===== config.mk =====
export PLATFORM = ihp-sg13g2
export DESIGN_NAME = riscv_dcache_fsm
export DESIGN_NICKNAME = d
export VERILOG_FILES = /design/src/rtl/riscv_dcache_fsm.sv
export SDC_FILE = /design/constraint.sdc
export NUM_CORES = 1
export LEC_CHECK = 0
export BUFFER_PORTS_ARGS = -buffer_cell sg13g2_buf_2
export CAP_MARGIN = 20
export CELL_PAD_IN_SITES_DETAIL_PLACEMENT = 0
export CELL_PAD_IN_SITES_GLOBAL_PLACEMENT = 1
export CORE_AREA = 22 22 85 88
export DETAILED_ROUTE_END_ITERATION = 10
export DIE_AREA = 0 0 107 110
export PLACE_DENSITY_LB_ADDON = 0.1
export SETUP_SLACK_MARGIN = 0.02
export SLEW_MARGIN = 0
export SYNTH_ARGS = -nofsm -noshare
export SYNTH_HDL_FRONTEND = slang
export SYNTH_SLANG_ARGS = --single-unit

===== constraint.sdc =====
create_clock -name clk -period 0.9 [get_ports clk]
set_input_delay 0.09 -clock clk [delete_from_list [all_inputs] [get_ports clk]]
set_output_delay 0.09 -clock clk [all_outputs]
set_load 0.05 [all_outputs]

===== src/rtl/riscv_dcache_fsm.sv =====
// Data-cache miss/write-back controller: decodes CPU requests against the tag array,
// evicts dirty victims, refills the line beat by beat and rewrites the tag entry.
module riscv_dcache_fsm #(
    parameter int unsigned BEATS = 4,
    parameter int unsigned CW    = 2
) (
    input  logic          clk,
    input  logic          rst_n,
    input  logic          cpu_rden,
    input  logic          cpu_wren,
    input  logic          hit,
    input  logic          dirty,
    input  logic          mem_ready,
    output logic          stall,
    output logic          tag_replace,
    output logic          tag_valid_in,
    output logic          tag_dirty_in,
    output logic          cache_wren,
    output logic          refill_wren,
    output logic [CW-1:0] beat_idx,
    output logic          mem_rden,
    output logic          mem_wren,
    output logic          addr_sel
);

    localparam logic [1:0] IDLE       = 2'd0;
    localparam logic [1:0] WRITE_BACK = 2'd1;
    localparam logic [1:0] ALLOCATE   = 2'd2;
    localparam logic [1:0] UPDATE     = 2'd3;

    localparam logic [CW-1:0] LAST_BEAT = CW'(BEATS - 1);

    logic [1:0]    state_q, state_d;
    logic [CW-1:0] cnt_q, cnt_d;
    logic          req;

    assign req = cpu_rden | cpu_wren;

    // State and beat counter
    always_ff @(posedge clk or negedge rst_n) begin
        if (!rst_n) begin
            state_q <= IDLE;
            cnt_q   <= '0;
        end else begin
            state_q <= state_d;
            cnt_q   <= cnt_d;
        end
    end

    // Next-state and output decode; outputs are forced low while reset is held
    always_comb begin
        state_d      = state_q;
        cnt_d        = cnt_q;
        stall        = 1'b0;
        tag_replace  = 1'b0;
        tag_valid_in = 1'b0;
        tag_dirty_in = 1'b0;
        cache_wren   = 1'b0;
        refill_wren  = 1'b0;
        beat_idx     = cnt_q;
        mem_rden     = 1'b0;
        mem_wren     = 1'b0;
        addr_sel     = 1'b0;

        case (state_q)
            IDLE: begin
                if (req) begin
                    if (hit) begin
                        if (cpu_wren) begin
                            cache_wren   = 1'b1;
                            tag_replace  = 1'b1;
                            tag_valid_in = 1'b1;
                            tag_dirty_in = 1'b1;
                        end
                    end else begin
                        stall   = 1'b1;
                        cnt_d   = '0;
                        state_d = dirty ? WRITE_BACK : ALLOCATE;
                    end
                end
            end
            WRITE_BACK: begin
                stall    = 1'b1;
                mem_wren = 1'b1;
                addr_sel = 1'b1;
                if (mem_ready) begin
                    cnt_d = cnt_q + CW'(1);
                    if (cnt_q == LAST_BEAT) begin
                        state_d = ALLOCATE;
                    end
                end
            end
            ALLOCATE: begin
                stall       = 1'b1;
                mem_rden    = 1'b1;
                refill_wren = mem_ready;
                if (mem_ready) begin
                    cnt_d = cnt_q + CW'(1);
                    if (cnt_q == LAST_BEAT) begin
                        state_d = UPDATE;
                    end
                end
            end
            default: begin
                stall        = 1'b1;
                tag_replace  = 1'b1;
                tag_valid_in = 1'b1;
                state_d      = IDLE;
            end
        endcase

        if (!rst_n) begin
            stall        = 1'b0;
            tag_replace  = 1'b0;
            tag_valid_in = 1'b0;
            tag_dirty_in = 1'b0;
            cache_wren   = 1'b0;
            refill_wren  = 1'b0;
            beat_idx     = '0;
            mem_rden     = 1'b0;
            mem_wren     = 1'b0;
            addr_sel     = 1'b0;
        end
    end

endmodule

---- Yosys cells after proc, flatten, opt, wreduce, memory -nomap -nowiden ----
Index checks and enable logic that the tools add are counted.
storage, ports and cells
  input bits .............................. 7
  bits in registers ....................... 4
cells by class
  $add $sub $neg .......................... 1
  bitwise gates (word level) .............. 1
  reductions and logical operators ........ 5
  equality and inequality tests ........... 10
  multiplexer cells ....................... 30
operators with widths
  operator                                              number
  two-way mux 2 bit                                     11
  two-way mux 1 bit                                     16
  != test 2 bit (second input constant)                 6
  case mux 2 bit (3 select lines)                       1
  AND reduction 6 bit                                   1
  equality test 2 bit (second input constant)           2
  case mux 2 bit (2 select lines)                       1
  AND reduction 4 bit                                   1
  adder 2 x 1 -> 2 bit (second input constant)          1
  equality test 2 x 1 -> 1 bit (second input constant)  1
  zero test 2 bit                                       1
  != test 2 x 1 -> 1 bit (second input constant)        1
  case mux 1 bit (2 select lines)                       1
  nonzero test 2 bit                                    1
  OR reduction 2 bit                                    1
  OR 1 bit                                              1

---- Depth between registers and ports, before layout ----
Gate-level depths: netlist of the first run.
  depth after elaboration ................. 5
  gate-level depth with buffers ........... 5

---- Least setup slack after synthesis of the first run ----
No wires, ideal clock.
  path type ............................... flip-flop to output port
  start point ............................. register state_q[1]
  end point ............................... output refill_wren
  slack ................................... -0.377 ns
  stages on the path, launching flop included .. 4
  path buffers ............................ 0
  arrival time ............................ 1.187 ns
  path through ............................ dfrbpq_1 -> inv_1 -> nor3_1 -> and2_1
between the ends
  longest elaborated chain between the ends .. 3
RTL lines
  item                      line  text
  start: declaration        33    logic [1:0] state_q, state_d;
  start signal: assignment  45    state_q <= state_d;
  equality test 2 bit       65    case (state_q)
  two-way mux 1 bit         65
  two-way mux 1 bit         112   if (!rst_n) begin
  end: declaration          19    output logic refill_wren,
Every way passes these cells.

---- Final worst setup path of the first run ----
  start point ............................. register state_q[0]
  end point ............................... output tag_valid_in
between the ends
  longest elaborated chain between the ends .. 4
  elaborated cells on any way between the ends .. 6
  classes of those cells .................. 2 x eq/ne; 2 x mux; 2 x reduce/logical
RTL lines
  item                                                                 line  text
  equality test 2 bit or equality test 2 x 1 -> 1 bit (tied branches)  65
  OR reduction 2 bit (no source line)                                  --
  case mux 1 bit (2 select lines) (*)                                  65
  two-way mux 1 bit (*)                                                112
  end: declaration                                                     16    output logic tag_valid_in,
Every way passes the cells marked *; elsewhere a longest branch is shown, timed or not.

==> run summary, run 1 <==
Vias in the first global route: 429
Fin nets: 82
Cell count after synthesis: 48
Largest vdd supply drop: 0.00387 V
#FFs+latches synth: 4
Routed vias/inst: 5.43
First-pass iteration count of the detailed router: 4
GRT Residual Overflow: 0
CTS tree: built
Total GRT Usage: 2.25%
Max frequency: 1120 MHz
Final Skew: 2.35 ps
Mean Syn Cell Area: 12.4 µm²
Slew HR: 94.5%
Crit Path Category: reg -> out
CTS Buffer Depth: 2
DRC violations left: 0
CTS Sinks: 4
RSZ-0062 raised after global routing: yes
Post-Synthesis Cell Area: 593 µm²
Net Sw Power: 534 µW
Int Pwr: 786 µW
Hold WS: 155 ps
Share of the yosys chip area belonging to registers: 33.0%
Top Ports: 18
Final Hold Fails: 0
Clock Latency Late Sink: 140 ps
Crit path launch: state_q[0]
WL/cell: 24.5 µm
Crit. End Element: output pin
Pin count of the biggest net entering global routing: 8
Synth warn: 1
Routed vias: 402
Final setup viols: 0
Worst-margin pin slew: 137 ps
Area growth syn-to-layout: 57.8%
Commonest cells after routing, fill and taps aside: 13 x buf_2, 8 x buf_1, 6 x nand3_1, 6 x buf_8
Max-fanout violation count: 0
Remaining antenna violation count: 0
Cts hold-fix bufs: 0
R2r worst-path depth: 4
ANT cells: 0
First-pass GRT wire length: 2680 µm
Die Y: 110 µm
Die W: 107 µm
Row count: 17
Status: finished, final reports clean
Switching portion of total power: 40.5%
P_leak: 0.197 µW
Initial antenna violation count: 0
Design Area, Final: 936 µm²
Tap cells: 0
Core Footprint: 0.00404 mm²
Share of cells above drive strength 1: 43.2%
Data required time of the critical path: 810 ps
DRT iter0 DRCs: 40
PD cells: 1410 mW/mm²
Synth unique cells: 19
Crit path max fanout: 5
Root buf cell: buf_2
Gp weighted congestion: 0.509
Final WL: 1810 µm
Max Cap Viol: 0
Startpoint types: register
Max Slew Vio Count: 0
RR Startpoint: state_q[0]
CTS clock-pin slew for the worst setup and hold paths: 30 ps
Hold crit path type: in -> async
Final Cycle Share: 99.6%
Crit path time final: 897 ps
Starting Density: 14.7%
Power share of the combinational group: 59.0%
Port Buffer Count: 17
CP arrival: 810 ps
Fillers: 305
Most common cell after layout, fill and taps aside: buf_2
Area after DPL: 764 µm²
Die area: 0.0118 mm²
Clock power frac: 9.5%
Number of CTS-inserted buffers: 3
DP Wirelength: 1500 µm
Htree depth: 1
Mapped Nets: 55
Sequential Power Share: 31.5%
critical path: stages, from the launching register on:
cell      delay (ps)
dfrbpq_2         200
nor2_2            70
nand3_1          140
a21oi_2          150
buf_8            120
cell type report:
| cell class | instances | area, µm² | share of cell area (%) |
|---|---|---|---|
| multi-input combinational | 36 | 352 | 37.6 |
| timing repair buffer | 26 | 327 | 34.9 |
| sequential | 4 | 200 | 21.3 |
| clock buffer | 4 | 34.5 | 3.68 |
| inverter | 4 | 23.6 | 2.52 |
through the flow:
stage / cells / worst slack (ps) / power [µW] / utilization [%] / setup TNS, ps
after floorplan: 48 / -47.5 / 918 / - / -125
after global placement: 65 / 95.0 / 1060 / 18.9 / 0
after detailed placement: 65 / 98.8 / 1040 / 18.9 / 0
after CTS: 72 / -13.8 / 1260 / 21.8 / -27.2
after global routing: 74 / -57.5 / 1400 / 23.2 / -178
final: 74 / 3.32 / 1320 / 23.2 / 0
metal layers:
metal | track usage, % | vias up | routed length, µm
Metal5 | 0 | - | 0
Metal4 | 0 | 0 | 17
Metal3 | 3.92 | 4 | 805
Metal2 | 5.19 | 181 | 987
Metal1 | - | 217 | -
power by group through the flow:
stage               Clock, µW  Combinational (µW)  Sequential (µW)
floorplan                   0                 496              422
global placement            0                 620              438
detailed placement          0                 606              438
CTS                       130                 706              428
global route              136                 838              428
finish                    125                 779              416
synthesized netlist by cell type:
cell | number | area, µm²
nand2b_1 | 3 | 27.2
nor2_1 | 6 | 43.5
buf_1 | 3 | 21.8
o21ai_1 | 2 | 18.1
inv_1 | 4 | 21.8
nand3b_1 | 1 | 12.7
nand4_1 | 1 | 10.9
a221oi_1 | 1 | 14.5
or3_1 | 1 | 12.7
nor3_1 | 1 | 9.07
and3_1 | 1 | 12.7
a22oi_1 | 1 | 10.8
dfrbpq_1 | 4 | 196
and2_1 | 2 | 18.1
nand3_1 | 6 | 54.4
buf_8 | 1 | 23.6
or2_2 | 1 | 10.9
nand2_1 | 4 | 29.0
a21oi_1 | 5 | 45.4
timing repair:
item,4_1_cts,5_1_grt
gates resized for setup,10,6
setup buffers,3,2
pin swaps,3,4
setup endpoints to repair,8,8
registers in the layout, indices dropped and copies added (netlist names):
signal,count
cnt_q,2
state_q,2
worst paths after layout:
check                                     to  slack (ps)
worst max-delay path            tag_valid_in           3
worst min-delay path              state_q[1]         160
worst max register to register      cnt_q[0]         150
worst min register to register    state_q[1]         300
max in group asynchronous         state_q[0]         560
min in group clk                  state_q[0]         170
kinds of logic (layout without fill, tap and decap cells):
kind of cell,after synthesis,after routing,synth area share (%)
AOI/OAI and AO/OA,9,9,15.0
buffers and inverters,8,34,11.3
DFF,4,4,33.0
and+or+nand+nor,27,27,40.7
Power figures use the tool's default switching activity.
==> run 2, diff against run 1 <==
--- a/config.mk
+++ b/config.mk
@@ -9,9 +9,10 @@
 export CAP_MARGIN = 20
 export CELL_PAD_IN_SITES_DETAIL_PLACEMENT = 0
 export CELL_PAD_IN_SITES_GLOBAL_PLACEMENT = 1
-export CORE_AREA = 22 22 85 88
+export CORE_AREA = 35 35 98 101
 export DETAILED_ROUTE_END_ITERATION = 10
-export DIE_AREA = 0 0 107 110
+export DIE_AREA = 0 0 133 136
+export GPL_TIMING_DRIVEN = 0
 export PLACE_DENSITY_LB_ADDON = 0.1
 export SETUP_SLACK_MARGIN = 0.02
 export SLEW_MARGIN = 0
==> run summary, run 2 (same netlist as run 1, synthesis figures left out) <==
Status: finished, violations left (was finished, final reports clean)
Failing checks: negative setup slack
Pin count of the biggest net entering global routing: 9 (was 8)
R2R Path End: cnt_q[1] (was cnt_q[0])
Data required time of the critical path: 810 ps (about the same)
HP Start: dirty
Critical path's largest stage delay: 190 ps (was 200 ps)
Core Footprint: 0.00380 mm² (was 0.00404 mm²)
Crit path time final: 1030 ps (was 897 ps)
Tap cells: 0 (unchanged)
RR Startpoint: state_q[0] (unchanged)
Remaining antenna violation count: 0 (unchanged)
Critical Path Stages: 7 (was 4)
Root buf cell: buf_2 (unchanged)
Max Slew Vio Count: 0 (unchanged)
Reg2Reg Setup Slack: 20 ps (was 150 ps)
Commonest cells after routing, fill and taps aside: 15 x buf_2, 9 x buf_8, 6 x nand3_1, 6 x buf_1 (was 13 x buf_2, 8 x buf_1, 6 x nand3_1, 6 x buf_8)
Max frequency: 973 MHz (was 1120 MHz)
RSZ-0062 raised after global routing: yes (unchanged)
CTS Sinks: 4 (unchanged)
CTS tree: built (unchanged)
Final setup viols: 8 (was 0)
Cts hold-fix bufs: 0 (unchanged)
GRT Residual Overflow: 0 (unchanged)
Worst-margin pin slew: 136 ps (was 137 ps)
Die Y: 136 µm (was 110 µm)
PD cells: 1410 mW/mm² (about the same)
Fin nets: 88 (was 82)
Max-fanout violation count: 0 (unchanged)
Initial antenna violation count: 0 (unchanged)
Biggest regs: cnt_q (2), state_q (2) (unchanged)
Fillers: 271 (was 305)
First-pass iteration count of the detailed router: 2 (was 4)
Crit Path Category: reg -> out (unchanged)
Design Area, Final: 0.00115 mm² (was 936 µm²)
WL/cell: 25.5 µm (was 24.5 µm)
Max Cap Viol: 0 (unchanged)
Routed vias: 399 (was 402)
Slew HR: 94.6% (was 94.5%)
Die area: 0.0181 mm² (was 0.0118 mm²)
Crit path max fanout: 2 (was 5)
Crit. End Element: output pin (unchanged)
CTS Buffer Depth: 2 (unchanged)
First-pass GRT wire length: 2920 µm (was 2680 µm)
Row count: 16 (was 17)
Startpoint types: register (unchanged)
Post-Layout Cell Count: 80 (was 74)
DRC violations left: 0 (unchanged)
Crit path launch: state_q[0] (unchanged)
R2r worst-path depth: 6 (was 4)
CP bufs+invs: 4 (was 1)
Top delay family on crit path: buffers and inverters (was simple AND/OR/NAND/NOR gates)
CP arrival: 940 ps (was 810 ps)
DP Wirelength: 1590 µm (was 1500 µm)
Final WL: 2040 µm (was 1810 µm)
Hold crit path type: in -> reg (was in -> async)
DRT iter0 DRCs: 9 (was 40)
P_leak: 0.175 µW (was 0.197 µW)
Routed vias/inst: 4.99 (was 5.43)
Total GRT Usage: 1.54% (was 2.25%)
CP cell instances: buf_8, buf_16, nor2_2, nand3_1, a21oi_2, buf_8, buf_16 (was nor2_2, nand3_1, a21oi_2, buf_8)
Area growth syn-to-layout: 94.2% (was 57.8%)
CTS clock-pin slew for the worst setup and hold paths: 30 ps (about the same)
Number of CTS-inserted buffers: 3 (unchanged)
Htree depth: 1 (unchanged)
Starting Density: 15.6% (was 14.7%)
Placed Cells: 66 (was 65)
Final Skew: 6.34 ps (was 2.35 ps)
Hold Crit Depth: 3
Largest vdd supply drop: 0.00967 V (was 0.00387 V)
Gp weighted congestion: 0.477 (was 0.509)
Top Ports: 18 (unchanged)
Final WS setup: -127 ps (was 3.32 ps)
Vias in the first global route: 423 (was 429)
Die W: 133 µm (was 107 µm)
Final Hold Fails: 0 (unchanged)
Most common cell after layout, fill and taps aside: buf_2 (unchanged)
Share of cells above drive strength 1: 50.0% (was 43.2%)
Port Buffer Count: 17 (unchanged)
ANT cells: 0 (unchanged)
Hold Path Sink: state_q[0]
Final Cycle Share: 114% (was 99.6%)
Clock Latency Late Sink: 140 ps (about the same)
Critical path's slowest cell: dfrbpq_2 (unchanged)
Setup_tns: -674 ps (was 0 ps)
Area after DPL: 813 µm² (was 764 µm²)
run 2: cell count changes in the layout (fill, tap and decap cells not counted):
cell	change
a21oi_2	+1
buf_8	+3
and3_2	-1
buf_2	+2
buf_1	-2
a21oi_1	-1
buf_16	+3
and3_1	+1
run 2: power breakdown:
| group | internal [µW] | switching (µW) |
|---|---|---|
| Clock | 77.4 | 45.6 |
| Combinational | 590 | 467 |
| Sequential | 367 | 75.1 |
run 2: final cells by class:
type	instances	area, µm²	area share, %
buffer	4	79.8	6.93
clock buffer	4	34.5	2.99
inverter	4	23.6	2.05
multi-input combinational	36	357	31.0
sequential	4	200	17.3
timing repair buffer	28	457	39.7
run 2: worst max path at each step:
stage	end	slack, ps
2_1_floorplan	tag_valid_in	-50
3_3_place_gp	tag_valid_in	-40
3_5_place_dp	tag_valid_in	-180
4_1_cts	tag_valid_in	-160
5_1_grt	tag_dirty_in	-190
6_report	tag_valid_in	-130
run 2: through the flow:
stage,util [%],setup slack [ps],power (µW),hold slack [ps]
3_5_place_dp,21.4,-180,1100,292
6_report,30.3,-127,1620,137
5_1_grt,30.3,-190,1720,139
3_3_place_gp,21.2,-42.6,1100,297
4_1_cts,28.0,-157,1490,149
2_1_floorplan,-,-47.5,918,187
run 2: worst reg2reg max path: stages, from the launching register on:
cell      delay [ps]
dfrbpq_2         190
buf_1             70
buf_2             80
or2_2             90
buf_8             70
nand3_1           80
a221oi_1         160
run 2: what timing repair did:
item / CTS / global route
cloned: 0 / 0
gates resized for setup: 22 / 6
pin swaps: 7 / 6
endpoints found under the setup margin: 8 / 9
setup buffers: 4 / 6
run 2: per-layer routing:
| metal | wire length [µm] | track usage (%) | share of wire [%] | vias to the layer above |
|---|---|---|---|---|
| Metal1 | - | - | - | 228 |
| Metal2 | 1130 | 3.65 | 55 | 171 |
| Metal3 | 912 | 2.64 | 45 | 0 |
| Metal5 | 0 | 0 | 0 | - |
| Metal4 | 0 | 0 | 0 | 0 |
==> run 3, diff against run 2 <==
==> constraint.sdc (replaced) <==
create_clock -name clk -period 0.9 [get_ports clk]
set_input_delay 0.045 -clock clk [delete_from_list [all_inputs] [get_ports clk]]
set_output_delay 0.045 -clock clk [all_outputs]
set_load 0.05 [all_outputs]
==> run summary, run 3 (same netlist as run 1, synthesis figures left out) <==
Cts hold-fix bufs: 0 (unchanged)
Port Buffer Count: 17 (unchanged)
Share of cells above drive strength 1: 48.7% (was 50.0%)
Placed Cells: 66 (unchanged)
Tap cells: 0 (unchanged)
CP cell instances: buf_8, buf_16, nor2_2, nand3_1, a21oi_2, buf_8, buf_16 (unchanged)
R2r worst-path depth: 6 (unchanged)
Max Slew Vio Count: 0 (unchanged)
Metal4 Use GR: 0% (unchanged)
Startpoint types: register (unchanged)
Area growth syn-to-layout: 84.7% (was 94.2%)
Crit path time final: 982 ps (was 1030 ps)
Critical path's slowest cell: dfrbpq_2 (unchanged)
Design Area, Final: 0.00110 mm² (was 0.00115 mm²)
DP Wirelength: 1590 µm (unchanged)
ANT cells: 0 (unchanged)
Total GRT Usage: 1.53% (was 1.54%)
DRT iter0 DRCs: 8 (was 9)
Htree depth: 1 (unchanged)
Vias in the first global route: 417 (was 423)
Crit. End Element: output pin (unchanged)
Final Cycle Share: 109% (was 114%)
Routed vias: 391 (was 399)
RR Startpoint: state_q[0] (unchanged)
HP Start: dirty (unchanged)
Top Ports: 18 (unchanged)
Status: finished, violations left (unchanged)
Most common cell after layout, fill and taps aside: buf_2 (unchanged)
Worst-margin pin slew: 136 ps (about the same)
Max-fanout violation count: 0 (unchanged)
Die W: 133 µm (unchanged)
GR Metal2 Demand/Resource: 3.63% (was 3.65%)
Slew HR: 94.6% (about the same)
Row count: 16 (unchanged)
CTS clock-pin slew for the worst setup and hold paths: 30 ps (about the same)
Die area: 0.0181 mm² (unchanged)
Hold Crit Depth: 3 (unchanged)
Initial antenna violation count: 0 (unchanged)
Final setup viols: 7 (was 8)
Reg2Reg Setup Slack: 20 ps (about the same)
RSZ-0062 raised after global routing: yes (unchanged)
First-pass GRT wire length: 2890 µm (was 2920 µm)
Failing checks: negative setup slack (unchanged)
Die Y: 136 µm (unchanged)
Crit Path Category: reg -> out (unchanged)
Metal3 usage: 2.60% (was 2.64%)
DRC violations left: 0 (unchanged)
P_leak: 0.177 µW (was 0.175 µW)
Routed wire length on Metal3: 906 µm (was 912 µm)
Gp weighted congestion: 0.477 (unchanged)
DRT Metal2 WL: 1110 µm (was 1130 µm)
Max frequency: 1020 MHz (was 973 MHz)
Pin count of the biggest net entering global routing: 9 (unchanged)
Commonest cells after routing, fill and taps aside: 17 x buf_2, 7 x buf_8, 6 x nand3_1 (was 15 x buf_2, 9 x buf_8, 6 x nand3_1, 6 x buf_1)
CTS Buffer Depth: 2 (unchanged)
Fin nets: 86 (was 88)
Hold crit path type: in -> reg (unchanged)
First-pass iteration count of the detailed router: 2 (unchanged)
Core Footprint: 0.00380 mm² (unchanged)
WL Metal4: 0 µm (unchanged)
WL/cell: 25.8 µm (was 25.5 µm)
Largest vdd supply drop: 0.00906 V (was 0.00967 V)
Max Cap Viol: 0 (unchanged)
GR peak layer: Metal2 (unchanged)
Critical path's largest stage delay: 190 ps (about the same)
Hold Path Sink: state_q[0] (unchanged)
Starting Density: 15.6% (unchanged)
Final WL: 2010 µm (was 2040 µm)
R2R Path End: cnt_q[1] (unchanged)
Crit path max fanout: 2 (unchanged)
CP arrival: 940 ps (about the same)
CTS Sinks: 4 (unchanged)
Final Hold Fails: 0 (unchanged)
GRT Residual Overflow: 0 (unchanged)
Clock Latency Late Sink: 140 ps (about the same)
Final Skew: 6.34 ps (about the same)
Root buf cell: buf_2 (unchanged)
Post-Layout Cell Count: 78 (was 80)
CTS tree: built (unchanged)
Final Util: 28.8% (was 30.3%)
Routed vias/inst: 5.01 (was 4.99)
Remaining antenna violation count: 0 (unchanged)
Biggest regs: cnt_q (2), state_q (2) (unchanged)
PD cells: 1380 mW/mm² (was 1410 mW/mm²)
Area after DPL: 813 µm² (unchanged)
Number of CTS-inserted buffers: 3 (unchanged)
Data required time of the critical path: 850 ps (was 810 ps)
Final WS setup: -81.9 ps (was -127 ps)
## run 3: cell types whose count changed in the layout (fill, tap and decap cells not counted), sizes merged
| cell | change |
|---|---|
| buf | -2 |
## run 3: layer usage
layer	vias up	share of wire [%]
Metal1	226	-
Metal5	-	0
Metal3	0	45
Metal4	0	0
Metal2	165	55
## run 3: area by class of cell
type | count | area, µm²
fill | 275 | 2710
timing repair buffer | 26 | 406
multi-input combinational | 36 | 352
sequential | 4 | 200
buffer | 4 | 79.8
clock buffer | 4 | 34.5
inverter | 4 | 23.6
## run 3: timing repair
item / in CTS / in global routing
pin swaps: 3 / 7
endpoints found under the hold margin: 0 / 0
setup buffers: 3 / 5
setup endpoints to repair: 8 / 8
resized for setup: 21 / 2
## run 3: worst max-delay path by stage
stage	from	to	slack [ps]	cells past startpoint
floorplan	state_q[0]	tag_valid_in	-3	5
global placement	state_q[0]	tag_valid_in	2	6
detailed placement	state_q[0]	tag_valid_in	-130	7
CTS	state_q[0]	tag_valid_in	-110	7
global route	state_q[0]	tag_dirty_in	-150	7
finish	state_q[0]	tag_valid_in	-80	7
## run 3: where the power goes
group / internal [µW] / total [µW] / switching, µW
Sequential: 367 / 438 / 70.6
Clock: 77.4 / 123 / 45.6
Combinational: 505 / 947 / 442
## run 3: critical path: cells and delay by family, from the launching register on
kind	cells	cell delay, ps
buffers and inverters	4	320
DFF	1	190
and+or+nand+nor	2	190
AOI/OAI and AO/OA	1	120
## run 3: per-stage QoR
step	setup TNS [ps]	hold slack (ps)	worst slack, ps	total power (µW)
floorplan	-3.17	142	-2.54	918
global placement	0	252	2.44	1100
detailed placement	-395	247	-135	1100
CTS	-470	106	-112	1460
global route	-755	118	-146	1610
finish	-291	110	-81.9	1510
